[src/rtl/reg_bank_pkg.sv]
// Shared types and the next-value rule for the reg_bank register file.
// next_val works on a fixed 64-bit container so a single function serves
// every WIDTH from 2 up to MAX_W; callers zero-extend their operands and
// keep the low WIDTH bits of the result.
package reg_bank_pkg;

    localparam int MAX_W = 64;

    typedef enum logic [2:0] {
        OP_HOLD = 3'b000,
        OP_LOAD = 3'b001,
        OP_INC  = 3'b010,
        OP_DEC  = 3'b011,
        OP_SHL  = 3'b100,
        OP_SHR  = 3'b101,
        OP_CLRR = 3'b110,
        OP_ADD  = 3'b111
    } op_e;

    typedef logic [MAX_W-1:0] word_t;

    // co sits above val so the low MAX_W bits of the packed struct are the value
    typedef struct packed {
        logic  co;
        word_t val;
    } nv_t;

    // Computes the new register contents and carry/borrow/shift-out for one
    // operation on a w-bit register. cur and d must already be zero above bit w-1.
    function automatic nv_t next_val(input op_e op, input word_t cur, input word_t d,
                                     input int unsigned w);
        word_t          mask;
        word_t          msbBit;
        logic [MAX_W:0] sum;
        nv_t            res;
        mask   = (w >= MAX_W) ? '1 : ((word_t'(1) << w) - word_t'(1));
        msbBit = word_t'(1) << (w - 1);
        sum    = {1'b0, cur} + {1'b0, d};
        res.co  = 1'b0;
        res.val = cur;
        case (op)
            OP_HOLD: begin
                res.val = cur;
            end
            OP_LOAD: begin
                res.val = d & mask;
            end
            OP_INC: begin
                res.val = (cur + word_t'(1)) & mask;
                res.co  = (cur == mask);
            end
            OP_DEC: begin
                res.val = (cur - word_t'(1)) & mask;
                res.co  = (cur == '0);
            end
            OP_SHL: begin
                res.val = ((cur << 1) | (d & word_t'(1))) & mask;
                res.co  = |(cur & msbBit);
            end
            OP_SHR: begin
                res.val = ((|(d & msbBit)) ? msbBit : '0) | (cur >> 1);
                res.co  = cur[0];
            end
            OP_CLRR: begin
                res.val = '0;
            end
            OP_ADD: begin
                res.val = sum[MAX_W-1:0] & mask;
                res.co  = |(sum & ((MAX_W+1)'(1) << w));
            end
            default: begin
                res.val = cur;
            end
        endcase
        return res;
    endfunction

endpackage

[src/rtl/reg_bank_alu.sv]
// Combinational operate unit for the register currently addressed by WSEL.
// Produces the candidate next value and carry, plus a flag saying whether
// the operation changes state at all (HOLD leaves both register and CO alone).
module reg_bank_alu
    import reg_bank_pkg::*;
#(
    parameter int WIDTH = 16
) (
    input  op_e              i_op,
    input  logic [WIDTH-1:0] i_cur,
    input  logic [WIDTH-1:0] i_d,
    output logic [WIDTH-1:0] o_val,
    output logic             o_co,
    output logic             o_change
);

    // Evaluate the shared next-value rule; the value lives in the low bits and co above it
    always_comb begin
        o_val    = WIDTH'(next_val(i_op, word_t'(i_cur), word_t'(i_d), WIDTH));
        o_co     = 1'(next_val(i_op, word_t'(i_cur), word_t'(i_d), WIDTH) >> MAX_W);
        o_change = (i_op != OP_HOLD);
    end

endmodule

[src/rtl/reg_bank.sv]
// reg_bank: DEPTH x WIDTH register file with one operate port and two gated
// read ports feeding the ALU operand buses.
// Optional feature: define REG_BANK_BYPASS_EN to forward the value being
// written this cycle onto Q/Qa/Qb ahead of the clock edge.
// Selects at or above DEPTH address nothing: writes are dropped and reads give 0.
// WIDTH must lie between 2 and reg_bank_pkg::MAX_W.
module reg_bank
    import reg_bank_pkg::*;
#(
    parameter int   WIDTH = 16,
    parameter int   DEPTH = 8,
    localparam int  AW    = (DEPTH > 1) ? $clog2(DEPTH) : 1
) (
    input  logic             CLK,
    input  logic             CLR,
    input  logic             R_W,
    input  logic [2:0]       OP,
    input  logic [AW-1:0]    WSEL,
    input  logic [WIDTH-1:0] D,
    input  logic [AW-1:0]    ASEL,
    input  logic [AW-1:0]    BSEL,
    input  logic             Ea,
    input  logic             Eb,
    output logic [WIDTH-1:0] Qa,
    output logic [WIDTH-1:0] Qb,
    output logic [WIDTH-1:0] Q,
    output logic             CO,
    output logic             Z
);

    logic [WIDTH-1:0] r_regs [DEPTH];
    logic             r_co;

    logic [WIDTH-1:0] w_curVal;
    logic [WIDTH-1:0] w_aStored;
    logic [WIDTH-1:0] w_bStored;
    logic             w_wselOk;
    logic [WIDTH-1:0] w_nextVal;
    logic             w_nextCo;
    logic             w_change;
    logic             w_write;
    logic [WIDTH-1:0] w_qView;
    logic [WIDTH-1:0] w_aView;
    logic [WIDTH-1:0] w_bView;

    // Decode the three selects against the populated registers; unmatched selects read 0
    always_comb begin
        w_curVal  = '0;
        w_aStored = '0;
        w_bStored = '0;
        w_wselOk  = 1'b0;
        for (int i = 0; i < DEPTH; i++) begin
            if (WSEL == AW'(i)) begin
                w_curVal = r_regs[i];
                w_wselOk = 1'b1;
            end
            if (ASEL == AW'(i)) begin
                w_aStored = r_regs[i];
            end
            if (BSEL == AW'(i)) begin
                w_bStored = r_regs[i];
            end
        end
    end

    reg_bank_alu #(
        .WIDTH (WIDTH)
    ) u_alu (
        .i_op     (op_e'(OP)),
        .i_cur    (w_curVal),
        .i_d      (D),
        .o_val    (w_nextVal),
        .o_co     (w_nextCo),
        .o_change (w_change)
    );

    // A state change happens only for a real operation on an existing register outside reset
    assign w_write = !CLR && !R_W && w_change && w_wselOk;

`ifdef REG_BANK_BYPASS_EN
    // Forward the pending write so the ALU sees the new operand in the same cycle
    assign w_qView = w_write ? w_nextVal : w_curVal;
    assign w_aView = (w_write && (ASEL == WSEL)) ? w_nextVal : w_aStored;
    assign w_bView = (w_write && (BSEL == WSEL)) ? w_nextVal : w_bStored;
`else
    // Reads always reflect stored contents; writes become visible after the edge
    assign w_qView = w_curVal;
    assign w_aView = w_aStored;
    assign w_bView = w_bStored;
`endif

    assign Q  = w_qView;
    assign Qa = Ea ? w_aView : '0;
    assign Qb = Eb ? w_bView : '0;
    assign Z  = (w_qView == '0);
    assign CO = r_co;

    // Register file and carry flop: reset wins, otherwise only the WSEL register updates
    always_ff @(posedge CLK) begin
        if (CLR) begin
            for (int i = 0; i < DEPTH; i++) begin
                r_regs[i] <= '0;
            end
            r_co <= 1'b0;
        end else if (w_write) begin
            for (int i = 0; i < DEPTH; i++) begin
                if (WSEL == AW'(i)) begin
                    r_regs[i] <= w_nextVal;
                end
            end
            r_co <= w_nextCo;
        end
    end

endmodule
[config.mk]
export PLATFORM = ihp-sg13g2
export DESIGN_NAME = reg_bank
export DESIGN_NICKNAME = d
export VERILOG_FILES = /design/src/rtl/reg_bank_pkg.sv /design/src/rtl/reg_bank_alu.sv /design/src/rtl/reg_bank.sv
export SDC_FILE = /design/constraint.sdc
export NUM_CORES = 1
export LEC_CHECK = 0
export BUFFER_PORTS_ARGS = -buffer_cell sg13g2_buf_2
export CORE_ASPECT_RATIO = 1.1
export CORE_MARGIN = 24
export CORE_UTILIZATION = 55
export CTS_BUF_LIST = sg13g2_buf_8
export DETAILED_ROUTE_END_ITERATION = 8
export PLACE_DENSITY = 0.73
export SYNTH_ARGS = -nofsm -noshare
export SYNTH_HDL_FRONTEND = slang
export SYNTH_SLANG_ARGS = --single-unit
[constraint.sdc]
create_clock -name CLK -period 7 [get_ports CLK]
set_input_delay 1.4 -clock CLK [delete_from_list [all_inputs] [get_ports CLK]]
set_output_delay 1.4 -clock CLK [all_outputs]
set_load 0.1 [all_outputs]
# Word-level counts from Yosys, hierarchy flattened
# Memory sizes are Yosys's and may differ from the RTL's.
# Index checks and enable logic that the tools add are counted.
# Widths: inputs -> output; s select.
dict set report totals {
  reg_bits 1
  ram_bits 128
  input_bits 33
  output_inout_bits 50
  n_memories 1
}
dict set report op_classes {
  n_addsub 3
  eq_ne 29
  muxes 78
  n_bitwise 10
  reduce_logical 11
}
# memory depth word_bits read_ports rd_clocked_by_memory_dff wr line
set mem_list {}
lappend mem_list {r_regs 8 16 8 0 8 reg_bank.sv:31} ;# logic [WIDTH-1:0] r_regs [DEPTH];
# op n
set ops {}
lappend ops {{$mux 16} 35}
lappend ops {{$pmux 16 s8} 1}
lappend ops {{$eq 3x3->1 const B} 16}
lappend ops {{$mux 1} 41}
lappend ops {{$eq 3x2->1 const B} 8}
lappend ops {{$add 16x16->17} 1}
lappend ops {{$add 16x1->16 const B} 1}
lappend ops {{$eq 16x16->1 const B} 1}
lappend ops {{$logic_not 16->1} 1}
lappend ops {{$or 16x1->16} 1}
lappend ops {{$or 16x15->16} 1}
lappend ops {{$sub 16x1->16 const B} 1}
lappend ops {{$eq 3x1->1 const B} 4}
lappend ops {{$logic_not 3->1} 4}
lappend ops {{$or 1x1->1} 8}
lappend ops {{$pmux 1 s5} 1}
lappend ops {{$logic_and 1x1->1} 3}
lappend ops {{$reduce_bool 3->1} 1}
lappend ops {{$logic_not 1->1} 2}

# Longest topological paths before layout
# Gate-level depths: netlist of the first run.
dict set report logic_depth {
  word_depth 14
  depth_mapped 17
}

# Hierarchy
# A second synthesis of the first run with hierarchy kept.
dict set report unflattened {
  hier_cells 1289
  hier_area_um2 20090.2
}
# module n_inst cells_per_inst area_per_inst_um2 seq_area_each_um2
set by_module_without_submodules {}
lappend by_module_without_submodules {reg_bank 1 925 15943.4 6319.6}
lappend by_module_without_submodules {reg_bank_alu 1 364 4146.8 0.0}

# Worst setup path after synthesis of the first run
# No wires, ideal clock.
dict set report synth_timing {
  path_kind {input-to-output}
  startpoint {input port WSEL[1]}
  endpoint {output port Z}
  arrival_time_ns 3.645
  slack_ns 1.955
  path_stages 10
  n_path_buf 4
  path_cell_list {buf_8 -> buf_16 -> buf_4 -> mux4_1 -> mux2_1 -> buf_4 -> or4_1 -> nor4_1 -> nand4_1 -> nor3_1}
}
dict set report synth_via {
  elab_chain_cells 10
  word_cells_on_any_way 17
  classes_between {eq/ne (7); mux (8); reduce/logical (2)}
}
# element line
set synth_lines {}
lappend synth_lines {{start: declaration} reg_bank.sv:18} ;# input logic [AW-1:0] WSEL,
lappend synth_lines {{$logic_not 3->1} reg_bank.sv:53} ;# if (WSEL == AW'(i)) begin
lappend synth_lines {{$mux 16 (7 in a row)} reg_bank.sv:53}
lappend synth_lines {{$mux 16 *} reg_bank.sv:53}
lappend synth_lines {{via Q[10]} reg_bank.sv:26} ;# output logic [WIDTH-1:0] Q,
lappend synth_lines {{$logic_not 16->1 *} reg_bank.sv:95} ;# assign Z = (w_qView == '0);
lappend synth_lines {{end: declaration} reg_bank.sv:28} ;# output logic Z
# Mark *: on every way through the listed nets, which the timed path passes. The rest lies on a longest branch.

# Worst setup path after layout of the first run
dict set report layout_timing {
  startpoint {input port WSEL[0]}
  endpoint {output port Z}
}
dict set report layout_via {
  elab_chain_cells 10
  word_cells_on_any_way 17
  classes_between {eq/ne (7); mux (8); reduce/logical (2)}
}
# element line
set layout_lines {}
lappend layout_lines {{$logic_not 3->1} reg_bank.sv:53}
lappend layout_lines {{$mux 16 (7 in a row)} reg_bank.sv:53}
lappend layout_lines {{$mux 16 *} reg_bank.sv:53}
lappend layout_lines {{$logic_not 16->1 *} reg_bank.sv:95}
# Every way passes the cells marked *; elsewhere a longest branch is shown, timed or not.

==> reports/metrics.yaml, run 1 <==
global_route:
  grt_first_pass_wirelength_um: 80400
  largest_net_degree_at_the_start_of_global_routing: 17
  track_usage_pct: 12.1
  globalRouteOverflowTotal: 0
  grt_antenna_before_repair: 0
  vias_in_the_first_global_route: 10800
yosys:
  yosysWarningCount: 1
  netlist.area_leader.share_pct: 31.0
  synth.distinct_cells: 40
  seq_area_frac_synth_pct: 31.0
  syn_area_per_cell_um2: 15.2
  yosys_register_bits: 129
  synth_commonest_cells: "129 x sg13g2_dfrbpq_1, 125 x sg13g2_mux2_1, 123 x sg13g2_o21ai_1"
  synth_most_common_cell: "sg13g2_dfrbpq_1"
  synthTopCellsByArea: "sg13g2_dfrbpq_1 31%, sg13g2_mux2_1 11%, sg13g2_mux4_1 9.2%"
  post_synth_inst_count: 1339
  ys.flop_type: "sg13g2_dfrbpq_1"
  synth.cell_area_mm2: 0.0204
  synth_largest_area_cell: "sg13g2_dfrbpq_1"
route:
  wl_metal2_um: 24600
  firstDrtPassIters: 5
  ant_nets: 0
  route.detailed.drc: 0
  metal3_wirelength_um: 24500
  routedWlPerCell_um: 33.8
  routed_via_density: 7.09
  vias: 11200
  first_iter_violations: 922
  wl_metal4_um: 4140
  wl_um: 53500
hold_path:
  worst_hold_path.num_cells: 2
  timing.hold.worst.start: "r_regs[0][52]"
  hold-path-endpoint: "r_regs[0][52]"
  worst_hold_path_type: "reg2reg"
floorplanning:
  fp-row-count: 52
  floorplan.die.width_um: 232
  boundaryPins: 83
  die_area_mm2: 0.0579
  core_area_mm2: 0.0360
  die_height_um: 250
  initial_utilization_pct: 56.5
  tapcell.inserted: 0
setup_path:
  cpLargestDelayFamily: "buffers and inverters"
  worst-setup-path-type: "in2out"
  crit_path_cell_trace: "buf_2 > buf_1 > buf_1 > buf_1 > mux2_1 > mux4_1 > or4_1 > nor4_1 > nand4_1 > nor3_1 > buf_2"
  cp_slowest_stage_delay_ps: 260
  crit_arrival_ps: 3780
  critPathMaxFanout: 8
  crit_path_frequent_cell: "sg13g2_buf_1"
  ff2ff_path_depth: 11
  worst_setup_path_end_kind: "primary output"
  critical_path.reg2reg.startpoint: "r_regs[0][18]"
  worst-r2r-setup-slack_ps: 3940
  timing.critical_path.required_ps: 5600
  worstReg2RegEnd: "r_regs[0][15]"
  crit_path_buffers_inverters: 5
  startpoint_kind_of_the_worst_setup_timing_path: "input pin"
  crit_path_top_delay_cell: "sg13g2_buf_1"
timing:
  finalHoldViolCount: 0
  fmax_mhz: 193
  final_min_period_over_clock_period_pct: 74.0
  drv_fanout: 1
  slew_viol_final: 0
  hold-worst-slack_ps: 322
  rsz0062_at_grt: "false"
  final_period_minus_worst_setup_slack_ps: 5180
  setup_viol: 0
  worst_pin_slew_ps: 827
  worst_slew_margin_rel_pct: 67.0
  skew_ps: 9.41
  fin_setup_tns_ps: 0
placement:
  place.gp.congestion: 0.542
  hpwlAfterDp_um: 42300
  port_buffers: 82
  placed_cell_areas_mm2: 0.0216
status:
  violations: "fanout limit"
  status: "complete, but fails checks"
cells_and_area:
  final_nets: 1616
  fin_util_pct: 63.1
  fillerInstances: 1870
  diodes_inserted: 0
  area_growth_pct: 11.5
  post-route-cell-area_mm2: 0.0227
  layout-drive-gt1-share_pct: 9.36
clocking:
  cts.sinks: 129
  cts_hold_buf: 0
  worstSkewPairLatency_ps: 310
  worst_setup_hold_path_clk_slew_ps: 20
  tritoncts.num_buffers: 49
  root_buffer: "sg13g2_buf_8"
  tritoncts: "built"
  postCtsSetupRepairBufs: 0
  max-clock-path-buffers: 3
  cts_resized: 0
  cts.htree.levels: 5
run:
  drv.max_cap_violation_count: 0
power_and_ir_drop:
  pwr_dens_mw_per_mm2: 91.4
  post-layout-total-power_uw: 2080
  irDropWorstVdd_mv: 2.66
  static-leakage-power_uw: 0.950
-- how the worst max path moves through the flow --
stage,from,end,cells after the start
3_5_place_dp,WSEL[0],Z,11
5_1_grt,WSEL[0],Z,11
4_1_cts,WSEL[0],Z,11
6_report,WSEL[0],Z,11
3_3_place_gp,WSEL[0],Z,11
2_1_floorplan,WSEL[1],Z,10
-- worst reg2reg max path: cells and delay by family, from the launching register on --
kind             cells  stage delay, ps
AND/OR/NAND/NOR      5            1520
AO/OA/AOI/OAI        5            1010
flip-flops           1             240
multiplexers         1             130
-- cell usage in the layout, fill, tap and decap left out, types with 6 or more instances in the layout --
cell type        synthesis  layout
sg13g2_mux2_1          125     125
sg13g2_a221oi_1         47      47
sg13g2_mux4_1           49      49
sg13g2_a22oi_1          60      60
sg13g2_nand2b_1         22      22
sg13g2_o21ai_1         123     123
sg13g2_buf_8             8      49
sg13g2_nand3_1          84      84
sg13g2_inv_1            29      30
sg13g2_nor2b_1          67      67
sg13g2_a21o_1           18      18
sg13g2_dfrbpq_1        129     129
sg13g2_or3_1             6       6
sg13g2_nor3_1           18      18
sg13g2_or2_1             9       9
sg13g2_nand2_1         102     102
sg13g2_nor2_1           81      81
sg13g2_nand4_1          22      22
sg13g2_and3_1           20      20
sg13g2_buf_1           108     132
sg13g2_buf_2            19      82
sg13g2_and2_1           38      38
sg13g2_nand3b_1          7       7
sg13g2_a21oi_1          75      75
sg13g2_tiehi             1     129
sg13g2_xnor2_1          25      25
-- cell type report --
type / instances / area [um^2] / share of cell area [%]
Sequential cell: 129 / 6320 / 27.8
Tie cell: 129 / 936 / 4.12
Clock inverter: 1 / 5.44 / 0.0239
Timing Repair Buffer: 214 / 1700 / 7.49
Inverter: 33 / 191 / 0.838
Clock buffer: 49 / 1160 / 5.09
Multi-Input combinational cell: 1027 / 12400 / 54.6
-- report_power, final --
group | total (uW) | switching, uW | internal, uW
combinational | 285 | 181 | 103
clock | 767 | 255 | 511
sequential | 1030 | 10.5 | 1020
total | 2080 | 447 | 1630
-- registers in the layout, summed over array words and instances, names as in the netlist --
signal / cells
CO: 1
r_regs: 128
-- metrics by stage --
stage	std cells	setup WS, ps
floorplan	1467	1960
global placement	1532	1900
detailed placement	1532	1850
CTS	1582	1850
global route	1582	1670
finish	1582	1820
-- metal layers --
metal	GRT usage, %	vias to the layer above	share of wire, %
Metal5	0.119	-	0.28
Metal1	-	5365	-
Metal4	0.911	4	7.7
Metal3	19.6	556	46
Metal2	28.8	5288	46
-- kinds of logic after synthesis --
kind of cell | count (synthesis) | synth area share, %
AND/OR/NAND/NOR | 495 | 21.7
AO/OA/AOI/OAI | 328 | 16.8
buffers and inverters | 182 | 8.01
multiplexers | 174 | 20.3
flip-flops | 129 | 31.0
XOR/XNOR | 30 | 2.14
other | 1 | 0.0356
No activity file was read; power rests on OpenSTA's default activity.
==> inputs of run 2 (changes only) <==
Settings changed: ABC_AREA set to 1, PLACE_DENSITY 0.73 to 0.74.
Clock period 7 ns to 5.4 ns, I/O delays scaled along.
==> run 2 against run 1 <==
  * The run still ends with fanout limit unresolved
  * Largest power group unchanged
  * Via count grew 0.96%
  * Synthesized cell count grew 5.5%
  * Clock power up 30%
  * Non-clock buffer count down 48
  * Area after synthesis decreased by 16%
  * Critical path depth grew 2
  * Cell area down 12%
==> reports/metrics.yaml, run 2 <==
placement:
  hpwlAfterDp_um: 40900
  pre_cts_slack_ps: 1190
  place.gp.congestion: 0.581
  port_buffers: 82
  post-place-cells: 1625
cells_and_area:
  layout-drive-gt1-share_pct: 10.0
  most_used_cells_in_the_layout_excluding_fill_and_tap_cells: "261 x sg13g2_nand2_1, 181 x sg13g2_inv_1, 166 x sg13g2_o21ai_1"
  diodes_inserted: 0
  most_common_cell_after_layout_fill_and_taps_aside: "sg13g2_nand2_1"
  area_growth_pct: 16.1
  largest_register_ffs: 128
  final_nets: 1709
  instances_no_fill: 1675
  regMostFlops: "r_regs"
floorplanning:
  die_height_um: 233
  boundaryPins: 83
  die_area_mm2: 0.0504
  initial_utilization_pct: 56.2
  floorplan.die.width_um: 216
  tapcell.inserted: 0
  fp-row-count: 48
  core_area_mm2: 0.0305
yosys:
  seq_area_frac_synth_pct: 36.9
  synth_largest_area_cell: "sg13g2_dfrbpq_1"
  synth.distinct_cells: 32
  synthTopCellsByArea: "sg13g2_dfrbpq_1 37%, sg13g2_nand2_1 11%, sg13g2_a22oi_1 9.7%"
  synth_commonest_cells: "261 x sg13g2_nand2_1, 180 x sg13g2_inv_1, 166 x sg13g2_o21ai_1"
  yosysWarningCount: 1
  ys.flop_type: "sg13g2_dfrbpq_1"
  post_synth_inst_count: 1412
  syn_area_per_cell_um2: 12.1
  synth_most_common_cell: "sg13g2_nand2_1"
  yosys_register_bits: 129
  synth.cell_area_mm2: 0.0171
  netlist.area_leader.share_pct: 36.9
power_and_ir_drop:
  static-leakage-power_uw: 0.740
  irDropWorstVdd_mv: 1.88
  p_int_uw: 2050
  power.share.switching_pct: 21.7
  post-layout-total-power_uw: 2620
  pwr_dens_mw_per_mm2: 132
  power.combinational.fraction_pct: 10.1
  switching_power_uw: 567
  p_clk_share_pct: 38.4
  pwr-share-seq_pct: 51.5
clocking:
  tritoncts: "built"
  cts_hold_buf: 0
  cts.htree.levels: 5
  root_buffer: "sg13g2_buf_8"
  worst_setup_hold_path_clk_slew_ps: 20
  tritoncts.num_buffers: 49
  cts_resized: 0
  cts.sinks: 129
  worstSkewPairLatency_ps: 310
  postCtsSetupRepairBufs: 0
  max-clock-path-buffers: 3
global_route:
  largest_net_degree_at_the_start_of_global_routing: 17
  track_usage_pct: 13.4
  globalRouteOverflowTotal: 0
  grt_antenna_before_repair: 0
  grt_first_pass_wirelength_um: 76400
  vias_in_the_first_global_route: 10200
setup_path:
  timing.critical_path.required_ps: 4320
  cp_slowest_stage_delay_ps: 270
  critPathMaxFanout: 8
  worst-setup-path-type: "in2out"
  crit_arrival_ps: 3250
  critPathLaunch: "WSEL[2]"
  crit_path_top_delay_cell: "sg13g2_buf_1"
  startpoint_kind_of_the_worst_setup_timing_path: "input pin"
  worst-r2r-setup-slack_ps: 2630
  worst_setup_path_end_kind: "primary output"
  crit_path_cell_trace: "buf_2 > inv_4 > buf_1 > nand2_1 > buf_1 > inv_2 > a22oi_1 > and2_1 > nand2_1 > nor2_1 > nand4_1 > nor3_1 > buf_2"
  critical_path.reg2reg.startpoint: "r_regs[1][1]"
timing:
  skew_ps: 9.06
  worst_pin_slew_ps: 637
  drv_fanout: 1
  postLayoutSetupSlackWorst_ps: 1070
  worst_slew_margin_rel_pct: 74.6
  fin_setup_tns_ps: 0
  slew_viol_final: 0
  final_min_period_over_clock_period_pct: 80.1
  fmax_mhz: 231
  finalHoldViolCount: 0
  setup_viol: 0
  hold-worst-slack_ps: 321
  final_period_minus_worst_setup_slack_ps: 4330
  rsz0062_at_grt: "false"
route:
  route.detailed.drc: 0
  vias: 11300
  wl_metal2_um: 22400
  ant_nets: 0
  wl_metal4_um: 7270
  wl_um: 52600
  firstDrtPassIters: 5
  first_iter_violations: 1119
  routedWlPerCell_um: 31.4
  metal3_wirelength_um: 22600
  routed_via_density: 6.76
hold_path:
  worst_hold_path_type: "reg2reg"
  timing.hold.worst.start: "r_regs[1][35]"
status:
  status: "complete, but fails checks"
  violations: "fanout limit"
run:
  drv.max_cap_violation_count: 0
[run 2: cell types whose count changed after synthesis, moves of 43 or more]
cell            before  now
sg13g2_nand2_1     102  261
sg13g2_inv_1        29  180
sg13g2_mux2_1      125    0
sg13g2_a22oi_1      60  153
sg13g2_nor2b_1      67   10
sg13g2_mux4_1       49    0
sg13g2_o21ai_1     123  166
[run 2: stage by stage]
stage | utilization (%) | area, um^2
6_report | 65.3 | 19900
5_1_grt | 65.3 | 19900
4_1_cts | 65.3 | 19900
3_5_place_dp | 61.5 | 18700
3_3_place_gp | 61.5 | 18700
2_1_floorplan | - | 18100
[run 2: path summary, 6_finish.rpt]
| path | endpoint | depth (start not counted) |
|---|---|---|
| worst max-delay path | Z | 13 |
| worst max register to register | r_regs[1][44] | 22 |
| worst min-delay path | r_regs[1][35] | 2 |
| worst min register to register | r_regs[1][35] | 2 |
[run 2: per-layer routing]
| layer | track usage [%] | vias to the layer above | part of all wire (%) |
|---|---|---|---|
| Metal1 | - | 5235 | - |
| Metal2 | 32.9 | 5066 | 43 |
| Metal3 | 20.5 | 968 | 43 |
| Metal4 | 1.90 | 52 | 14 |
| Metal5 | 0.0546 | - | 0.59 |
[run 2: final cells by class]
| cell class | instances | area, um^2 |
|---|---|---|
| fill | 1720 | 10600 |
| multi-input combinational | 1014 | 9090 |
| sequential | 129 | 6320 |
| timing repair buffer | 166 | 1350 |
| clock buffer | 49 | 1160 |
| inverter | 187 | 1040 |
| tie | 129 | 936 |
| clock inverter | 1 | 5.44 |
[run 2: cells by family after synthesis]
| group | count (synthesis) | synth area share (%) |
|---|---|---|
| compound gates | 400 | 23.2 |
| xor+xnor | 17 | 1.44 |
| buf+inv | 268 | 10.1 |
| flops | 129 | 36.9 |
| other cells | 1 | 0.0424 |
| simple gates | 597 | 28.4 |
[run 2: power by group through the flow]
stage | registers [uW] | clock network (uW) | logic (uW)
finish | 1350 | 1000 | 265
global route | 1350 | 1050 | 285
CTS | 1350 | 1000 | 257
detailed placement | 1360 | 0 | 256
global placement | 1360 | 0 | 255
floorplan | 1350 | 0 | 175
[run 2: worst max-delay path, delay by kind of cell]
| family | cells | cell delay (ps) |
|---|---|---|
| simple gates | 6 | 1050 |
| compound gates | 1 | 110 |
| buf+inv | 6 | 1000 |
